$ cat src/rtl/io_trace_recorder_pkg.sv
// Shared types for the trace recorder: FSM states, record kinds, record width.
package io_trace_recorder_pkg;

  typedef enum logic [1:0] {
    IDLE   = 2'd0,
    ARMED  = 2'd1,
    RECORD = 2'd2,
    DONE   = 2'd3
  } state_e;

  localparam logic KIND_DATA = 1'b0;
  localparam logic KIND_EXIT = 1'b1;

  function automatic int rec_width(input int cyc_w, input int sig_w);
    return 1 + cyc_w + sig_w;
  endfunction

endpackage

$ cat src/rtl/recorder_fifo.sv
// Show-ahead ring FIFO with registered head data and an occupancy count.
// Latency: a push into an empty FIFO is visible on rdata/count after one edge.
// Backpressure: pushes while full are discarded; pops while empty are ignored.
module recorder_fifo #(
  parameter int W     = 97,
  parameter int DEPTH = 16
) (
  input  logic                     clock,
  input  logic                     reset,
  input  logic                     push,
  input  logic [W-1:0]             wdata,
  input  logic                     pop,
  output logic [W-1:0]             rdata,
  output logic [$clog2(DEPTH):0]   count
);

  localparam int AW = $clog2(DEPTH);
  localparam logic [AW:0] FULL = (AW+1)'(DEPTH);

  logic [W-1:0]  mem [DEPTH];
  logic [AW-1:0] wr_ptr, rd_ptr, rd_ptr_nxt;
  logic [AW:0]   count_nxt;
  logic          do_push, do_pop;

  always_comb begin
    do_pop     = pop && (count != '0);
    do_push    = push && ((count != FULL) || do_pop);
    rd_ptr_nxt = do_pop ? rd_ptr + AW'(1) : rd_ptr;
    count_nxt  = count;
    if (do_push && !do_pop)
      count_nxt = count + (AW+1)'(1);
    else if (!do_push && do_pop)
      count_nxt = count - (AW+1)'(1);
  end

  always_ff @(posedge clock) begin
    if (do_push)
      mem[wr_ptr] <= wdata;
  end

  always_ff @(posedge clock) begin
    if (reset) begin
      wr_ptr <= '0;
      rd_ptr <= '0;
      count  <= '0;
      rdata  <= '0;
    end else begin
      if (do_push)
        wr_ptr <= wr_ptr + AW'(1);
      rd_ptr <= rd_ptr_nxt;
      count  <= count_nxt;
      // Bypass the incoming word when it becomes the new head; hold when empty.
      if (count_nxt != '0)
        rdata <= (do_push && (wr_ptr == rd_ptr_nxt)) ? wdata : mem[rd_ptr_nxt];
    end
  end

endmodule

$ cat src/rtl/io_trace_recorder.sv
// Captures timestamped sig_in snapshots (plus an exit marker) over an armed cycle window into a FIFO.
// Latency: a captured record reaches rec_valid/rec_data one edge later; IO_TRACE_RECORDER_DELTA_EN drops repeats.
// Backpressure: rec_ready drains the FIFO; data is dropped (sticky overflow) above DEPTH-1, exit always fits.
module io_trace_recorder
  import io_trace_recorder_pkg::*;
#(
  parameter int SIG_W = 64,
  parameter int DEPTH = 16,
  parameter int CYC_W = 32
) (
  input  logic                                 clock,
  input  logic                                 reset,
  input  logic                                 tgt_fire,
  input  logic [SIG_W-1:0]                     sig_in,
  input  logic                                 exit,
  input  logic [31:0]                          exitcode,
  input  logic                                 arm,
  input  logic [CYC_W-1:0]                     start_cycle,
  input  logic [CYC_W-1:0]                     stop_cycle,
  output logic                                 rec_valid,
  input  logic                                 rec_ready,
  output logic [rec_width(CYC_W, SIG_W)-1:0]   rec_data,
  output logic                                 overflow,
  output logic [$clog2(DEPTH):0]               count,
  output logic [1:0]                           state
);

  localparam int REC_W = rec_width(CYC_W, SIG_W);
  localparam int CW    = $clog2(DEPTH) + 1;
  localparam logic [CW-1:0] FULL     = CW'(DEPTH);
  localparam logic [CW-1:0] DATA_LIM = CW'(DEPTH - 1);

  state_e           st;
  logic [CYC_W-1:0] cycle, start_q, stop_q;
  logic             cap, at_stop, keep, want_data, data_room, is_exit, push, pop;
  logic [REC_W-1:0] wdata;

`ifdef IO_TRACE_RECORDER_DELTA_EN
  logic [SIG_W-1:0] last_sig;
`endif

  always_comb begin
    cap       = tgt_fire && (((st == ARMED) && (cycle >= start_q)) || (st == RECORD));
    at_stop   = (st == ARMED) ? (cycle >= stop_q) : (cycle == stop_q);
`ifdef IO_TRACE_RECORDER_DELTA_EN
    // Trigger and stop-cycle records are unconditional; only mid-window repeats are suppressed.
    keep      = (st != RECORD) || at_stop || (sig_in != last_sig);
`else
    keep      = 1'b1;
`endif
    is_exit   = cap && exit;
    want_data = cap && !exit && keep;
    data_room = count < DATA_LIM;
    push      = is_exit ? (count != FULL) : (want_data && data_room);
    wdata     = is_exit ? {KIND_EXIT, cycle, SIG_W'(exitcode)} : {KIND_DATA, cycle, sig_in};
    rec_valid = count != '0;
    pop       = rec_valid && rec_ready;
    state     = st;
  end

  always_ff @(posedge clock) begin
    if (reset) begin
      st       <= IDLE;
      cycle    <= '0;
      start_q  <= '0;
      stop_q   <= '0;
      overflow <= 1'b0;
    end else begin
      if (tgt_fire)
        cycle <= cycle + CYC_W'(1);
      if (want_data && !data_room)
        overflow <= 1'b1;
      case (st)
        IDLE, DONE: begin
          if (arm && ((st == IDLE) || (count == '0))) begin
            start_q  <= start_cycle;
            stop_q   <= stop_cycle;
            overflow <= 1'b0;
            st       <= ARMED;
          end
        end
        ARMED, RECORD: begin
          if (cap)
            st <= (exit || at_stop) ? DONE : RECORD;
        end
        default: st <= IDLE;
      endcase
    end
  end

`ifdef IO_TRACE_RECORDER_DELTA_EN
  always_ff @(posedge clock) begin
    if (reset)
      last_sig <= '0;
    else if (push && !is_exit)
      last_sig <= sig_in;
  end
`endif

  recorder_fifo #(
    .W     (REC_W),
    .DEPTH (DEPTH)
  ) u_fifo (
    .clock (clock),
    .reset (reset),
    .push  (push),
    .wdata (wdata),
    .pop   (pop),
    .rdata (rec_data),
    .count (count)
  );

endmodule
$ cat config.mk
export PLATFORM = ihp-sg13g2
export DESIGN_NAME = io_trace_recorder
export DESIGN_NICKNAME = d
export VERILOG_FILES = /design/src/rtl/io_trace_recorder_pkg.sv /design/src/rtl/recorder_fifo.sv /design/src/rtl/io_trace_recorder.sv
export SDC_FILE = /design/constraint.sdc
export NUM_CORES = 2
export LEC_CHECK = 0
export BUFFER_PORTS_ARGS = -buffer_cell sg13g2_buf_2
export CAP_MARGIN = 30
export CORE_ASPECT_RATIO = 0.6
export CORE_UTILIZATION = 45
export CTS_BUF_LIST = sg13g2_buf_4 sg13g2_buf_8
export DETAILED_ROUTE_END_ITERATION = 7
export SYNTH_ARGS = -nofsm -noshare
export SYNTH_HDL_FRONTEND = slang
export SYNTH_HIERARCHICAL = 1
export SYNTH_SLANG_ARGS = --single-unit
$ cat constraint.sdc
create_clock -name clock -period 3.2 [get_ports clock]
set_input_delay 0.64 -clock clock [delete_from_list [all_inputs] [get_ports clock]]
set_output_delay 0.64 -clock clock [all_outputs]
set_load 0.03 [all_outputs]
==> impl_metrics.tcl <==
set metrics [dict create \
    run_status "finished, final reports clean" \
    syn2layout_area_growth_pct 14.9 \
    die_x_um 826 \
    place.port_buffers 271 \
    grt_use_total_pct 11.6 \
    wirelength_per_cell_um 33.0 \
    taps 0 \
    startpoint_types "register" \
    yosys_warnings 4 \
    yosys-top-cells-count "sg13g2_dfrbpq_1, sg13g2_mux2_1, sg13g2_o21ai_1" \
    detailroute.via_count 73200 \
    final_layout_size_suffix_gt1_share_pct 9.53 \
    antenna_found_initial 0 \
    detailed_place_hpwl_um 312000 \
    worstSetupPathType "reg -> reg" \
    fin_crit_sh_pct 93.4 \
    grt_setup_unrepaired "false" \
    firstDrtPassIters 5 \
    worstHoldPathType "reg -> reg" \
    gp_routability_congestion 0.491 \
    route.detailed.drc 0 \
    worstMarginPinSlew_ns 0.689 \
    core_area_um2 374000 \
    antenna-diode-count 0 \
    powerDensity_nw_per_um2 234 \
    worstPathRequired_ns 3.52 \
    synth.avg_cell_area_um2 18.4 \
    crit_path_max_fanout 8 \
    routed_via_density 6.12 \
    grt_pass1_wl_um 581000 \
    y_dimension_of_the_die_um 510 \
    yosys.area.top_type "sg13g2_dfrbpq_1" \
    setup_tns_final_ns 0 \
    synthTopCellsByArea "sg13g2_dfrbpq_1, sg13g2_mux2_1, sg13g2_o21ai_1" \
    boundaryPins 272 \
    postSynth.topFlopCell "sg13g2_dfrbpq_1" \
    h-tree-depth 5 \
    ys_types 40 \
    detailedRoute.firstIterationViolations 4066 \
    cts-root-buf "sg13g2_buf_8" \
    count_of_nets_left_with_antenna_violations_after_detail_routing 0 \
    tritoncts "built" \
    clkLatencyLatePin_ns 0.49 \
    achievable-frequency_ghz 0.335 \
    ys_seq_elements 1761 \
    design.die.area_um2 421000 \
    synth_largest_type_area_fraction_pct 51.0 \
    fin_total_pwr_w 0.0454 \
    cts-hold-fix-buffers 0 \
    crit_arrival_ns 3.31 \
    worstSetupEndpointType "register" \
    placement_rows 125 \
    clock_sink_count 1761 \
    timing.slew.headroom_pct 72.5 \
    finalNonFillerCells 12000 \
    start_util_pct 45.3 \
    synthMostInstantiatedCell "sg13g2_dfrbpq_1" \
    sequential_share_of_the_synthesized_area_pct 51.0 \
    cts_inserted_buffers 262 \
    total_leakage_power_nw 12200 \
    remaining_global_route_overflow 0 \
    finalSetupViolCount 0 \
    numPlacedInstances 11700 \
    drv_slew 0 \
    path_clk_slew_ns 0.04 \
    final_period_minus_worst_setup_slack_ns 2.99 \
    finalHoldViolations 0 \
    maxCapViolations 0 \
    drv_fanout 0 \
    irDropWorstVdd_mv 13.8 \
    grt_start_max_net_pins 9 \
    clock_tree.buffer_depth 4 \
    totalWireLength_um 395000 \
    first_global_vias 76400 \
    fin_nets 12100 \
    synth_area_um2 169000 \
    synthCells 9164 \
    timing.clock.skew_ns 0.0313 \
]
power by group:
group | switching (W) | total (W) | internal, W
clock | 0.00571 | 0.0118 | 0.00613
sequential | 0.000124 | 0.0300 | 0.0299
combinational | 0.00203 | 0.00349 | 0.00145
total | 0.00786 | 0.0454 | 0.0375
layout make-up:
type | instances | area [µm²]
Clock inverter | 1 | 10.9
Clock buffer | 266 | 6270
Timing Repair Buffer | 1791 | 17000
Inverter | 403 | 2200
Sequential cell | 1761 | 86300
Multi-Input combinational cell | 5980 | 69700
Fill cell | 20600 | 179000
Tie cell | 1761 | 12800
placed cells by master, fill, tap and decap left out, types with 134 or more instances in the layout:
master	n
sg13g2_nor3_1	736
sg13g2_o21ai_1	1060
sg13g2_nor2_1	485
sg13g2_inv_1	402
sg13g2_tiehi	1761
sg13g2_nor2b_1	134
sg13g2_a21oi_1	155
sg13g2_buf_1	1013
sg13g2_dfrbpq_1	1753
sg13g2_nand2b_1	229
sg13g2_nand2_1	534
sg13g2_buf_2	547
sg13g2_mux2_1	1522
sg13g2_buf_8	390
sg13g2_a22oi_1	279
sg13g2_nor4_1	230
sg13g2_and2_1	138
worst paths after layout:
path	cells after the start	start	slack [ns]	end
setup reg to reg	20	cycle[8]	0.21	u_fifo/rdata[6]
hold reg to reg	2	u_fifo/mem[2][26]	0.30	u_fifo/mem[2][26]
hold / removal	2	u_fifo/mem[2][26]	0.30	u_fifo/mem[2][26]
setup / recovery	20	cycle[8]	0.21	u_fifo/rdata[6]
through the flow:
stage | util [%] | hold WS [ns] | instance area, µm² | setup WS [ns]
floorplan | - | 0.276 | 182000 | 0.615
global placement | 50.3 | 0.289 | 188000 | -0.143
detailed placement | 50.3 | 0.293 | 188000 | -0.187
CTS | 52.0 | 0.202 | 194000 | 0.000525
global route | 52.0 | 0.200 | 194000 | 0.0139
finish | 52.0 | 0.301 | 194000 | 0.211
repair_timing:
item / in CTS / in global routing
setup buffers: 1 / 2
gates cloned: 0 / 0
pin swaps: 1 / 8
setup endpoints to repair: 323 / 475
resized for setup: 0 / 34
critical path: stages (launching register included):
cell and delay, ns:
sg13g2_dfrbpq_2 0.24, sg13g2_nor2b_2 0.14, sg13g2_nor3_1 0.07, sg13g2_o21ai_1 0.13, sg13g2_nand4_1 0.17, sg13g2_or4_1 0.20, sg13g2_a221oi_1 0.13, sg13g2_buf_2 0.19
sg13g2_and2_2 0.16, sg13g2_inv_2 0.05, sg13g2_nor2_1 0.11, sg13g2_and4_2 0.25, sg13g2_nand3_1 0.13, sg13g2_nand2_2 0.10, sg13g2_nor3_2 0.06, sg13g2_buf_8 0.10
sg13g2_buf_8 0.10, sg13g2_buf_2 0.13, sg13g2_buf_4 0.12, sg13g2_and3_1 0.10, sg13g2_nor4_1 0.16
logic make-up (layout without fill, tap and decap cells):
group | after synthesis | after routing | share of synthesized area [%]
and+or+nand+nor | 2756 | 2756 | 14.7
DFF | 1761 | 1761 | 51.0
AOI/OAI and AO/OA | 1628 | 1628 | 9.45
muxes | 1528 | 1528 | 16.5
buffers and inverters | 1421 | 2461 | 7.78
xor gates and xnor gates | 68 | 68 | 0.584
other | 2 | 1761 | 0.00859
flip-flops by register name (all words and copies together), names as in the netlist:
register and cells:
u_fifo/count 5, state 2, stop_q 32, cycle 32, u_fifo/mem 1552, u_fifo/rd_ptr 4
start_q 32, overflow 1, u_fifo/rdata 97, u_fifo/wr_ptr 4
layer usage:
metal,track usage (%),wire length (µm),vias to the layer above
Metal5,0.0758,834,-
Metal4,0.283,12000,44
Metal3,22.0,202000,1997
Metal2,24.3,180000,34000
Metal1,-,-,37200
Note: power is estimated with default switching activity, not from simulation.
